<file path="src/rtl/gray_conv_arbiter.sv">
// gray_conv_arbiter: round-robin arbiter sharing one binary-to-Gray converter.
// Ports: clk, rst_n, req, bin_in in; gnt, out_valid/gray/bin/id, conv_count out; out_ready in.
module gray_conv_arbiter #(
  parameter int N_REQ = 4,
  parameter int W     = 4,
  parameter int CNT_W = 16,
  localparam int IDW  = (N_REQ > 1) ? $clog2(N_REQ) : 1
) (
  input  logic             clk,
  input  logic             rst_n,
  input  logic [N_REQ-1:0] req,
  input  logic [N_REQ*W-1:0] bin_in,
  output logic [N_REQ-1:0] gnt,
  output logic             out_valid,
  input  logic             out_ready,
  output logic [W-1:0]     out_gray,
  output logic [W-1:0]     out_bin,
  output logic [IDW-1:0]   out_id,
  output logic [CNT_W-1:0] conv_count
);

  typedef enum logic {EMPTY, FULL} st_e;

  st_e              state_q, state_d;
  logic [IDW-1:0]   ptr_q, ptr_d;
  logic [W-1:0]     gray_q, gray_d;
  logic [W-1:0]     bin_q, bin_d;
  logic [IDW-1:0]   id_q, id_d;
  logic [CNT_W-1:0] cnt_q, cnt_d;

  logic             slot_free;
  logic             grant;
  logic [IDW-1:0]   gnt_idx;
  logic [W-1:0]     sel_bin;
  logic [IDW:0]     sum;

  assign slot_free = !out_valid || out_ready;

  // Scan from ptr upward, wrapping at N_REQ; first active req wins.
  // rst_n gating keeps gnt low while reset is held.
  always_comb begin
    gnt     = '0;
    grant   = 1'b0;
    gnt_idx = '0;
    sum     = '0;
    if (rst_n && slot_free) begin
      for (int o = 0; o < N_REQ; o++) begin
        sum = {1'b0, ptr_q} + (IDW+1)'(o);
        if (sum >= (IDW+1)'(N_REQ))
          sum = sum - (IDW+1)'(N_REQ);
        if (!grant && req[sum[IDW-1:0]]) begin
          grant   = 1'b1;
          gnt_idx = sum[IDW-1:0];
        end
      end
      if (grant)
        gnt[gnt_idx] = 1'b1;
    end
  end

  assign sel_bin = bin_in[int'(gnt_idx)*W +: W];

  // State register
  always_ff @(posedge clk or negedge rst_n) begin
    if (!rst_n) begin
      state_q <= EMPTY;
      ptr_q   <= '0;
      gray_q  <= '0;
      bin_q   <= '0;
      id_q    <= '0;
      cnt_q   <= '0;
    end else begin
      state_q <= state_d;
      ptr_q   <= ptr_d;
      gray_q  <= gray_d;
      bin_q   <= bin_d;
      id_q    <= id_d;
      cnt_q   <= cnt_d;
    end
  end

  // Next-state
  always_comb begin
    state_d = state_q;
    ptr_d   = ptr_q;
    gray_d  = gray_q;
    bin_d   = bin_q;
    id_d    = id_q;
    cnt_d   = cnt_q;
    unique case (state_q)
      EMPTY: if (grant) state_d = FULL;
      FULL:  if (out_ready && !grant) state_d = EMPTY;
      default: state_d = EMPTY;
    endcase
    if (grant) begin
      bin_d  = sel_bin;
      gray_d = sel_bin ^ (sel_bin >> 1);
      id_d   = gnt_idx;
      cnt_d  = cnt_q + CNT_W'(1);
      if (gnt_idx == IDW'(N_REQ - 1))
        ptr_d = '0;
      else
        ptr_d = gnt_idx + IDW'(1);
    end
  end

  // Outputs
  always_comb begin
    out_valid = (state_q == FULL);
  end

  assign out_gray   = gray_q;
  assign out_bin    = bin_q;
  assign out_id     = id_q;
  assign conv_count = cnt_q;

endmodule
</file>
<file path="config.mk">
export PLATFORM = asap7
export DESIGN_NAME = gray_conv_arbiter
export DESIGN_NICKNAME = d
export VERILOG_FILES = /design/src/rtl/gray_conv_arbiter.sv
export SDC_FILE = /design/constraint.sdc
export NUM_CORES = 1
export LEC_CHECK = 0
export ABC_AREA = 1
export BUFFER_PORTS_ARGS = -buffer_cell BUFx2_ASAP7_75t_R
export CORE_AREA = 1 1 9.1 8.5
export CORNER = TC
export CTS_BUF_LIST = BUFx4_ASAP7_75t_R BUFx8_ASAP7_75t_R BUFx16f_ASAP7_75t_R
export DETAILED_ROUTE_END_ITERATION = 7
export DIE_AREA = 0 0 10.1 9.5
export MAX_ROUTING_LAYER = M5
export PLACE_DENSITY_LB_ADDON = 0.12
export SYNTH_ARGS = -nofsm -noshare
export SYNTH_HDL_FRONTEND = slang
export SYNTH_SLANG_ARGS = --single-unit
</file>
<file path="constraint.sdc">
# times in ps, capacitances in fF
create_clock -name clk -period 440 [get_ports clk]
set_input_delay 44 -clock clk [delete_from_list [all_inputs] [get_ports clk]]
set_output_delay 44 -clock clk [all_outputs]
set_load 1 [all_outputs]
</file>
Word level (Yosys, flattened, before mapping):

Index checks and enable logic that the tools add are counted.

* $add $sub $neg: 9
* $lt $le $gt $ge: 10
* equal/unequal tests: 1
* shift operators: 1
* multiplexer cells: 39
* bitwise operators: 2
* reductions and logical operators: 12

Operator list (number)
* 2-to-1 mux 2 bit: 15
* adder 16 x 1 -> 16 bit (second input constant): 1
* 2-to-1 mux 1 bit: 16
* variable part select 16 x 5 -> 4 bit: 1
* < comparator 2 x 3 -> 1 bit (second input constant): 5
* greater-or-equal comparator 3 bit (second input constant): 3
* binary-select mux 1 bit (select 2 bit): 4
* 2-to-1 mux 4 bit: 2
* subtractor 2 x 1 -> 2 bit (second input constant): 4
* adder 2 x 2 -> 3 bit (second input constant): 2
* logical AND 1 bit: 6
* zero test 1 bit: 5
* bitwise XOR 4 x 3 -> 4 bit: 1
* adder 2 x 1 -> 3 bit (second input constant): 1
* greater-or-equal comparator 2 x 3 -> 1 bit (second input constant): 1
* adder 2 x 1 -> 2 bit (second input constant): 1
* demux 1 bit (select 2 bit): 1
* equality test 2 bit (second input constant): 1
* greater-or-equal comparator 2 x 1 -> 1 bit (second input constant): 1
* one-hot mux 1 bit (2 select lines): 1
* logical OR 1 bit: 1
* inverter 1 bit: 1

* register bits: 29
* input port bits: 23
* output and inout port bits: 31
* logic and storage cells: 80

Depth between registers and ports, before layout:

Gate-level depths: netlist of the first run.

* depth in word-level cells: 26
* depth in mapped cells: 14
* gate-level depth less buffers: 13

Least setup slack after synthesis of the first run:

Ideal clock, no wire load.

* path type: register to register
* start: reg ptr_q[0]
* end: reg gray_q[1], in the netlist out_gray[1]
* library setup time: 23.3 ps
* arrival: 338.9 ps
* data required time: 416.7 ps
* slack: 77.7 ps
* cell stages (with the launch flop): 14
* buffers on the path: 1
* period minus slack after synthesis: 362.3 ps
* cells stage by stage: DFFASRHQNx1 -> INVx3 -> NAND2x1 -> AOI21x1 -> NOR2x2 -> NAND2x1 -> NOR2x1 -> AOI21x1 -> BUFx6f -> AOI21x1 -> OAI21x1 -> NAND2x2 -> AND2x2 -> OAI21x1

* longest elaborated chain between the ends: 22
* elaborated cells on any way between the ends: 50
* those cells by class: add/sub (7); order compare (4); shift (1); mux (31); bitwise (1); reduce/logical (6)

Ends and longest elaborated chain
* start: declaration: RTL line 25 `logic [IDW-1:0] ptr_q, ptr_d;`
* start signal: assignment: RTL line 74 `ptr_q <= ptr_d;`
* greater-or-equal comparator 2 x 3 -> 1 bit / subtractor 2 x 1 -> 2 bit (equally long branches): RTL line 49, 50
* 2-to-1 mux 2 bit: RTL line 49 `if (sum >= (IDW+1)'(N_REQ))`
* 2-to-1 mux 2 bit: RTL line 46 `if (rst_n && slot_free) begin`
* binary-select mux 1 bit (select 2 bit): RTL line 51 `if (!grant && req[sum[IDW-1:0]]) begin`
* 2-to-1 mux 1 bit (not written as such): RTL line 51
* 2-to-1 mux 1 bit: RTL line 51
* 2-to-1 mux 1 bit: RTL line 46
* zero test 1 bit: RTL line 51
* [5 not listed]
* 2-to-1 mux 1 bit: RTL line 51
* 2-to-1 mux 1 bit: RTL line 46
* zero test 1 bit: RTL line 51
* logical AND 1 bit: RTL line 51
* 2-to-1 mux 2 bit: RTL line 51
* 2-to-1 mux 2 bit (2 in series): RTL line 46
* variable part select 16 x 5 -> 4 bit: RTL line 61 `assign sel_bin = bin_in[int'(gnt_idx)*W +: W];`
* bitwise XOR 4 x 3 -> 4 bit: RTL line 97 `gray_d = sel_bin ^ (sel_bin >> 1);`
* end signal: assignment: RTL line 75 `gray_q <= gray_d;`
* end: declaration: RTL line 26 `logic [W-1:0] gray_q, gray_d;`

Several ways; a longest one is shown, not always the timed one. The select of a mux whose other input is x is not followed.
A chain may end at the register's enable or synchronous reset.

Final worst setup path of the first run:

* start: reg ptr_q[0]
* end: out gnt[0]

* longest elaborated chain between the ends: 25
* elaborated cells on any way between the ends: 53
* those cells by class: add/sub (7); order compare (6); mux (33); reduce/logical (7)

Ends and longest elaborated chain
* greater-or-equal comparator 2 x 3 -> 1 bit / subtractor 2 x 1 -> 2 bit (equally long branches): RTL line 49, 50
* 2-to-1 mux 2 bit: RTL line 49
* 2-to-1 mux 2 bit: RTL line 46
* binary-select mux 1 bit (select 2 bit): RTL line 51
* 2-to-1 mux 1 bit (not written as such): RTL line 51
* 2-to-1 mux 1 bit: RTL line 51
* 2-to-1 mux 1 bit: RTL line 46
* zero test 1 bit: RTL line 51
* [9 not listed]
* 2-to-1 mux 2 bit: RTL line 51
* 2-to-1 mux 2 bit: RTL line 46
* < comparator 2 x 3 -> 1 bit (not written as such) / greater-or-equal comparator 2 x 1 -> 1 bit (equally long branches): RTL line 57 `gnt[gnt_idx] = 1'b1;`
* logical AND 1 bit (not written as such): RTL line 57
* 2-to-1 mux 1 bit (not written as such): RTL line 57
* demux 1 bit (select 2 bit): RTL line 57
* 2-to-1 mux 4 bit *: RTL line 56 `if (grant)`
* 2-to-1 mux 4 bit *: RTL line 46
* end: declaration: RTL line 13 `output logic [N_REQ-1:0] gnt,`

Mark *: on every way between the ends. The rest lies on a longest branch, timed or not. The select of a mux whose other input is x is not followed.

==> summary.md, run 1 <==
| Metric | Value |
|---|---|
| Yosys Warn Count | `1` |
| N_diodes | `0` |
| Most frequent CP cell | `NOR2x2` |
| First-pass GRT wire length | `954 um` |
| Number of I/O pins | `54` |
| Starting density of the core | `0.549` |
| Via count | `2224` |
| Crit-path cells | `BUFx2, NOR2x2, NOR2x2, NOR2x2, NOR2x2, NOR2x2, NAND2x2, OAI21x1, NAND2x2, NAND2x1, NOR2x1, BUFx2` |
| Remaining antenna violation count | `0` |
| Leakage power total | `26.2 nW` |
| Setup TNS Final | `0 ps` |
| Layout cell share with drive strength beyond 1 | `0.353` |
| Flops & latches, synth | `28` |
| Row count | `27` |
| Tmin final | `423 ps` |
| Syn Inst Count | `239` |
| Register area share after synthesis | `0.329` |
| H-tree depth | `1` |
| Count of pins over their slew limit | `0` |
| Nets | `350` |
| Worst VDD drop | `3540 uV` |
| Hold Fails Final Rpt | `0` |
| CP startpoint kind | `register` |
| Routed vias/inst | `5.85` |
| Synth top cells by count | `INVx1, DFFASRHQNx1, OAI21x1` |
| FFs w/ async S/R, synth | `1.00` |
| Layout Utilization | `0.671` |
| Fill count | `349` |
| DR DRC count | `0` |
| Worst setup margin | `16.6 ps` |
| Initial DRT Pass Iterations | `3` |
| Largest net degree at the start of global routing | `29` |
| Vias in the first global route | `2082` |
| DP Worst Slack | `36.5 ps` |
| Die Y-Extent | `9.50 um` |
| Primary FF master, synth | `DFFASRHQNx1` |
| Input/output buffers | `53` |
| Final period util | `0.962` |
| Worst-margin pin slew | `111 ps` |
| Synth-to-Final Area Change | `22.2%` |
| Initial DRC count | `5` |
| CTS Root Cell | `BUFx4` |
| CP Data Required Time | `396 ps` |
| Hold Crit Class | `in -> reg` |
| Max-slew headroom | `0.653` |
| CTS tree | `done` |
| CP Data Arrival Time | `379 ps` |
| Critical path's slowest cell | `DFFASRHQNx1` |
| Die area | `96.0 um2` |
| Clock Tree Buf Depth | `2` |
| Synth area leaders | `DFFASRHQNx1, OAI21x1, XOR2x2` |
| Clock Latency Late Sink | `56 ps` |
| Top-count cell post-synth | `INVx1` |
| Synth top area share | `0.329` |
| Crit path kind | `reg -> out` |
| Max-cap viol count | `0` |
| CTS clk-pin slew, worst paths | `30 ps` |
| Final setup viols | `0` |
| Synth unique cells | `27` |
| DPL Wire Length | `451 um` |
| Die W | `10.1 um` |
| Largest area contributor in the netlist | `DFFASRHQNx1` |
| DRT Wirelength | `564 um` |
| RSZ-0062 raised after global routing | `false` |
| Clk_skew | `3.47 ps` |
| Status | `finished clean` |
| Power per cell area | `14900 nW/um2` |
| CTS Buf Count | `3` |
| Worst path max stage delay | `76 ps` |
| Total gr overflow | `0` |
| Mapped cell area | `32.2 um2` |
| RePlAce Congestion | `0.553` |
| Clock sink total | `28` |
| WL/cell | `1.48 um` |
| FMAX | `2360 MHz` |
| Total global-route track usage | `0.0999` |
| Core Box Area | `58.7 um2` |
| Worst setup EP type | `output port` |
| Average size of a mapped cell | `0.135 um2` |
| Critical path peak fanout | `6` |
## critical path: cells and delay by family, from the launching register on
family	cells	cell delay [ps]
and+or+nand+nor	9	162
buffers and inverters	2	60
DFF	1	76
AOI/OAI and AO/OA	1	22
## kinds of logic after synthesis
logic type             count (synthesis)  synth area share
other                                  1           0.00136
AND/OR/NAND/NOR                       93             0.315
buffers and inverters                 45            0.0787
flip-flops                            28             0.329
XOR/XNOR                              16            0.0796
AO/OA/AOI/OAI                         56             0.195
## stage by stage
step	instance area (um2)	total power [mW]	cells	hold slack [ps]
after global placement	38.4	0.530	369	58.8
after detailed placement	38.4	0.533	369	58.6
after floorplan	33.4	0.478	266	22.8
final	39.4	0.586	380	9.75
after CTS	39.1	0.583	377	8.60
after global routing	39.4	0.613	380	7.39
## path summary, 6_finish.rpt
check                           slack (ps)       endpoint  startpoint  depth (start not counted)
worst max-delay path                    17         gnt[0]    ptr_q[0]                         12
worst min-delay path                    10      out_valid   out_ready                          3
worst max register to register          32    out_gray[2]    ptr_q[0]                         14
worst min register to register          59      out_valid   out_valid                          1
max in group asynchronous              403  conv_count[6]       rst_n                          2
min in group asynchronous               10  conv_count[1]       rst_n                          2
## layer usage
| layer | vias up | wire [um] | GRT usage |
|---|---|---|---|
| M2 | 1191 | 229 | 0.181 |
| M5 | 0 | 21 | 0.0212 |
| M1 | 897 | - | - |
| M7 | - | 0 | - |
| M4 | 29 | 44 | 0.0206 |
| M6 | 0 | 0 | - |
| M3 | 107 | 268 | 0.150 |
## final cells by class
class	count	area [um2]	area share
inverters	36	1.62	0.0411
clock buffers	3	0.306	0.00777
repair buffers	65	4.94	0.126
well taps	54	1.57	0.0400
clock inverters	1	0.0729	0.00185
tie cells	28	1.22	0.0311
multi-input cells	165	19.0	0.483
flip-flops and latches	28	10.6	0.270
## what timing repair did
action                                  4_1_cts  5_1_grt
gates resized for setup                       1        2
gates cloned                                  0        1
endpoints found under the setup margin        2        1
pin swaps                                     2        0
hold buffers                                  1        0
setup buffers                                 3        2
hold endpoints to repair                      1        0
## report_power, final
part | internal, mW | switching, mW
Sequential | 0.109 | 0.0229
Clock | 0.0135 | 0.0236
Combinational | 0.167 | 0.249
Total | 0.290 | 0.296
## flip-flops by register name, summed over array words and instances (netlist names)
register / flops
ptr_q: 2
out_valid: 1
out_id: 2
out_gray: 4
conv_count: 16
out_bin: 3
## cell usage in the layout, fill, tap and decap left out
cell         count
AND2x2           5
AND3x1           6
AND4x1           1
AND5x1           1
AO21x1           7
AOI21x1         18
BUFx2           55
BUFx3            9
BUFx4            3
BUFx6f           1
DFFASRHQNx1     28
INVx1           34
INVx2            1
INVx3            2
NAND2x1         24
NAND2x2          9
NAND3x1          1
NOR2x1          24
NOR2x2          10
NOR3x1          11
OA21x2           4
OAI21x1         26
OAI22x1          1
OR3x1            1
TIEHIx1         28
XNOR2x2          1
XOR2x2          15
Note: power is estimated with default switching activity, not from simulation.
==> inputs of run 2 (changes only) <==
- ABC_AREA: 1 -> unset
- CORE_AREA: 1 1 9.1 8.5 -> 1 1 8.3 7.8
- DIE_AREA: 0 0 10.1 9.5 -> 0 0 9.3 8.8
==> run 2 against run 1 <==
Die area fell by 15%. Synthesized cell count shrank 29%. Worst setup slack better by 50 ps. Design area down 21%. Sequential share of layout area grew 7.3 points. Clock skew about the same. Utilization down 1.1 points. Critical endpoint is now conv_count[15]. Highest routed layer unchanged.
==> summary.md, run 2 <==
| Metric | Value |
|---|---|
| Hold Crit Class | `in -> async` |
| Crit-path cells | `OA21x2, NAND2x1, OR4x1, OR4x1, OR4x1, OR3x1, XNOR2x1` |
| Crit-path leading delay family | `simple AND/OR/NAND/NOR gates` |
| Register area share after synthesis | `0.436` |
| H-tree depth | `1` |
| Synth unique cells | `24` |
| Power per cell area | `9560 nW/um2` |
| Layout cell share with drive strength beyond 1 | `0.426` |
| CTS Root Cell | `BUFx4` |
| CP Data Arrival Time | `413 ps` |
| Setup TNS Final | `0 ps` |
| Flops & latches, synth | `28` |
| Crit path kind | `reg -> reg` |
| FMAX | `2680 MHz` |
| Critical path peak fanout | `14` |
| Net load switching power | `0.105 mW` |
| Largest area contributor in the netlist | `DFFASRHQNx1` |
| Largest register FFs | `16` |
| Row count | `24` |
| Initial DRT Pass Iterations | `3` |
| Leakage power total | `19.9 nW` |
| R2R Path End | `conv_count[15]` |
| Most frequent cells in the layout | `BUFx2, INVx1, DFFASRHQNx1, TIEHIx1, XNOR2x2` |
| CP startpoint kind | `register` |
| Worst setup EP type | `register` |
| R2R cell count | `7` |
| First-pass GRT wire length | `759 um` |
| Final setup viols | `0` |
| Average size of a mapped cell | `0.143 um2` |
| Clock share of power | `0.126` |
| Fin Hold WS | `8.79 ps` |
| Core Box Area | `46.9 um2` |
| Non-Filler Instances | `299` |
| Synth-to-Final Area Change | `27.3%` |
| Clock Tree Buf Depth | `2` |
| CTS tree | `done` |
| Die area | `81.8 um2` |
| Final period util | `0.849` |
| Syn Inst Count | `170` |
| Top-count cell post-synth | `INVx1` |
| Total gr overflow | `0` |
| Mapped cell area | `24.3 um2` |
| N_diodes | `0` |
| Max-cap viol count | `0` |
| Die W | `9.30 um` |
| Primary FF master, synth | `DFFASRHQNx1` |
| Worst VDD drop | `2460 uV` |
| Yosys Warn Count | `1` |
| Hold Fails Final Rpt | `0` |
| WL/cell | `1.56 um` |
| Internal | `0.191 mW` |
| Synth top area share | `0.436` |
| Sequential share of power | `0.410` |
| Tmin final | `374 ps` |
| Synth top cells by count | `INVx1, DFFASRHQNx1, XNOR2x2` |
| CTS Buf Count | `3` |
| Status | `finished clean` |
| Critical path's slowest cell | `DFFASRHQNx1` |
| CP Data Required Time | `479 ps` |
| DRT Wirelength | `466 um` |
| CTS clk-pin slew, worst paths | `31 ps` |
| DP Cell Count | `294` |
| Total global-route track usage | `0.0936` |
| Largest net degree at the start of global routing | `29` |
| DPL Wire Length | `370 um` |
| Clk_skew | `3.49 ps` |
| Worst-margin pin slew | `89.6 ps` |
| Starting density of the core | `0.519` |
| Clock sink total | `28` |
| Routed vias/inst | `6.06` |
| Clock Latency Late Sink | `56 ps` |
| Vias in the first global route | `1693` |
| RSZ-0062 raised after global routing | `false` |
| Worst path max stage delay | `70 ps` |
| Fill count | `279` |
| Remaining antenna violation count | `0` |
| Buffers & Inverters on Critical Path | `0` |
| Number of I/O pins | `54` |
| Count of pins over their slew limit | `0` |
| Comb pwr share | `0.464` |
| RePlAce Congestion | `0.548` |
| Via count | `1812` |
| Most common cell after layout, fill and taps aside | `BUFx2` |
| FFs w/ async S/R, synth | `1.00` |
| FF-to-FF setup slack | `66 ps` |
| DR DRC count | `0` |
| Net Sw Frac | `0.355` |
| Most frequent CP cell | `OR4x1` |
| R2r startpoint | `out_valid` |
| Nets | `275` |
| Max-slew headroom | `0.720` |
| Die Y-Extent | `8.80 um` |
| Initial DRC count | `26` |
| Input/output buffers | `53` |
| Power, Total | `0.296 mW` |
| Synth area leaders | `DFFASRHQNx1, XNOR2x2, INVx1` |
[run 2: cell count changes after synthesis, sizes merged, moves of 8 or more]
| cell | change |
|---|---|
| XNOR2 | +15 |
| NOR3 | -11 |
| OAI21 | -21 |
| NOR2 | -30 |
| XOR2 | -11 |
| AOI21 | -16 |
| NAND2 | -28 |
| OA211 | +8 |
[run 2: worst max-delay path by stage]
stage,start,endpoint,depth (start not counted)
finish,out_valid,conv_count[15],7
global route,out_valid,conv_count[15],7
CTS,out_valid,conv_count[15],7
detailed placement,out_valid,conv_count[15],7
global placement,out_valid,conv_count[15],7
floorplan,out_valid,conv_count[15],7
[run 2: cell type report]
cell class	instances	area, um2	area share
Tie cell	28	1.22	0.0395
Clock inverter	1	0.0729	0.00235
Sequential cell	28	10.6	0.343
Timing Repair Buffer	56	4.11	0.133
Inverter	32	1.40	0.0452
Tap cell	48	1.40	0.0452
Multi-Input combinational cell	103	11.8	0.382
Clock buffer	3	0.306	0.00989
[run 2: worst reg2reg max path: cells and delay by family, from the launching register on]
family	cells	stage delay [ps]
simple gates	5	225
flops	1	70
compound gates	1	47
xor+xnor	1	15
[run 2: per-stage QoR]
stage | setup WS [ps] | util | area [um2]
CTS | 66.0 | 0.660 | 31.0
global route | 55.9 | 0.660 | 31.0
finish | 66.3 | 0.660 | 31.0
floorplan | 99.0 | - | 25.5
global placement | 72.8 | 0.651 | 30.5
detailed placement | 67.3 | 0.651 | 30.5
[run 2: repair_timing]
item | in CTS | in global routing
hold buffers | 1 | 0
setup buffers | 0 | 0
resized for setup | 0 | 0
endpoints found under the hold margin | 1 | 0
setup endpoints to repair | 0 | 0
[run 2: layer usage]
| metal | GRT usage | vias to the layer above | wire length [um] |
|---|---|---|---|
| M1 | - | 692 | - |
| M2 | 0.160 | 982 | 171 |
| M3 | 0.134 | 96 | 214 |
| M4 | 0.0170 | 42 | 35 |
| M5 | 0.0435 | 0 | 44 |
| M6 | - | 0 | 0 |
| M7 | - | - | 0 |
[run 2: power groups by stage]
| stage | Sequential, mW | Clock (mW) | Combinational (mW) |
|---|---|---|---|
| 2_1_floorplan | 0.121 | 0 | 0.100 |
| 3_3_place_gp | 0.124 | 0 | 0.137 |
| 3_5_place_dp | 0.124 | 0 | 0.138 |
| 4_1_cts | 0.121 | 0.0378 | 0.139 |
| 5_1_grt | 0.124 | 0.0401 | 0.145 |
| 6_report | 0.122 | 0.0372 | 0.137 |
[run 2: logic make-up (layout without fill, tap and decap cells)]
family                 Yosys count  count (layout)  synth area share
flip-flops                      28              28             0.436
buffers and inverters           38              92            0.0755
AO/OA/AOI/OAI                   40              40             0.195
AND/OR/NAND/NOR                 43              43             0.159
other                            1              28           0.00180
XOR/XNOR                        20              20             0.132
==> inputs of run 3 (changes only) <==
- CORE_AREA: 1 1 8.3 7.8 -> 1 1 8.7 8.1
- DIE_AREA: 0 0 9.3 8.8 -> 0 0 9.7 9.1
- clock period: 440 -> 305 ps (I/O delays scaled with it)
==> run 3 against run 2 <==
The flow now finishes with violations (negative hold slack, negative setup slack). Combinational power increased by 70%. Non-clock buffer count increased by 29. Power grew 58%. Highest routed layer unchanged. Via count up 4.4%. First-iteration DRC count rose by 3.8%. Wire length down 0.43%. Global-route usage fell by 0.77 points. Clock power increased by 65%. Critical path type unchanged. Worst setup slack got worse by 72 ps. Sequential power grew 42%. Sequential share of layout area decreased by 2.9 points.
==> summary.md, run 3 (synthesized netlist as in run 2, its figures left out) <==
| Metric | Value |
|---|---|
| Remaining antenna violation count | `0` |
| CTS Root Cell | `BUFx4` |
| Synth-to-Final Area Change | `39.2%` |
| Die W | `9.70 um` |
| DRT Wirelength | `464 um` |
| Largest register FFs | `16` |
| Core Box Area | `53.8 um2` |
| RePlAce Congestion | `0.545` |
| Layout cell share with drive strength beyond 1 | `0.493` |
| CTS Buf Count | `3` |
| N_diodes | `0` |
| Via count | `1891` |
| Vias in the first global route | `1811` |
| CTS tree | `done` |
| Max-slew headroom | `0.731` |
| Worst setup margin | `-5.51 ps` |
| Number of I/O pins | `54` |
| H-tree depth | `1` |
| Worst VDD drop | `2610 uV` |
| Hold Fails Final Rpt | `1` |
| Clock Tree Buf Depth | `2` |
| Starting density of the core | `0.452` |
| Final Instance Area | `33.9 um2` |
| WL/cell | `1.40 um` |
| Max-cap viol count | `0` |
| CP startpoint kind | `register` |
| Critical path peak fanout | `3` |
| Initial DRT Pass Iterations | `2` |
| Leakage power total | `24.5 nW` |
| Final setup viols | `5` |
| CP Data Required Time | `347 ps` |
| Nets | `304` |
| DP Worst Slack | `-16.4 ps` |
| CP Data Arrival Time | `352 ps` |
| Row count | `26` |
| Total global-route track usage | `0.0859` |
| Input/output buffers | `53` |
| Power, Total | `0.467 mW` |
| Largest net degree at the start of global routing | `29` |
| Clock Latency Late Sink | `55 ps` |
| DR DRC count | `0` |
| Crit path kind | `reg -> reg` |
| Clock sink total | `28` |
| Routed vias/inst | `5.70` |
| Most frequent cells in the layout | `BUFx2, INVx1, BUFx3` |
| Fin Hold WS | `-1.28 ps` |
| DPL Wire Length | `373 um` |
| Power per cell area | `13800 nW/um2` |
| Die area | `88.3 um2` |
| Failing checks | `negative hold slack, negative setup slack` |
| Most common cell after layout, fill and taps aside | `BUFx2` |
| Final period util | `1.02` |
| Status | `finished with violations` |
| Die Y-Extent | `9.10 um` |
| Layout Utilization | `0.629` |
| Initial DRC count | `27` |
| Placed instance area | `32.3 um2` |
| Tmin final | `311 ps` |
| Total gr overflow | `0` |
| Hold Crit Class | `in -> async` |
| Clk_skew | `3.04 ps` |
| First-pass GRT wire length | `766 um` |
| CTS clk-pin slew, worst paths | `29 ps` |
| FMAX | `3220 MHz` |
| Fill count | `342` |
| RSZ-0062 raised after global routing | `true` |
| Worst-margin pin slew | `86.1 ps` |
| Worst setup EP type | `register` |
| Count of pins over their slew limit | `0` |
## run 3: per-layer routing
metal	vias up	global-route usage	wire length (um)
M7	-	-	0
M1	748	-	-
M4	28	0.0175	29
M3	93	0.135	216
M6	0	-	0
M5	0	0.0252	24
M2	1022	0.145	192
## run 3: cell type report
cell class,instances,area [um2],area share
tie,28,1.22,0.0361
tap,52,1.52,0.0448
clock buffer,4,0.481,0.0142
multi-input combinational,103,11.9,0.350
inverter,32,1.40,0.0413
timing repair buffer,85,6.78,0.200
sequential,28,10.6,0.313
## run 3: repair_timing
action	CTS	global route
setup endpoints to repair	10	12
pin swaps	11	4
resized for setup	4	3
setup buffers	9	2
hold buffers	2	0
cloned	0	0
hold endpoints to repair	1	0
## run 3: worst paths after layout
| kind | from | to | slack (ps) | depth (start not counted) |
|---|---|---|---|---|
| worst min register to register | out_id[1] | out_id[1] | 56 | 1 |
| worst max-delay path | out_valid | conv_count[9] | -6 | 8 |
| max in group asynchronous | rst_n | conv_count[3] | 280 | 2 |
| worst min-delay path | rst_n | conv_count[13] | -1 | 2 |
| worst max register to register | out_valid | conv_count[9] | -6 | 8 |
| min in group clk | out_ready | out_valid | 15 | 4 |
## run 3: power by group
| part | total, mW | leakage, nW | switching, mW | internal, mW |
|---|---|---|---|---|
| Sequential | 0.173 | 4.93 | 0.0251 | 0.147 |
| Combinational | 0.233 | 19.0 | 0.0977 | 0.136 |
| Clock | 0.0614 | 0.597 | 0.0324 | 0.0290 |
## run 3: per-stage QoR
step | instances | TNS, ps
after detailed placement | 316 | -57.5
after global routing | 332 | -71.9
after global placement | 316 | -33.9
after CTS | 330 | -17.0
final | 332 | -16.2
after floorplan | 197 | -93.7
## run 3: critical path, cell delays in order, from the launching register on
cell and delay, ps:
DFFASRHQNx1 64, OA21x2 29, NAND2x1 12, OR4x1 38
OR4x1 49, BUFx6f 23, OR3x1 29, OR2x2 25
XNOR2x2 28
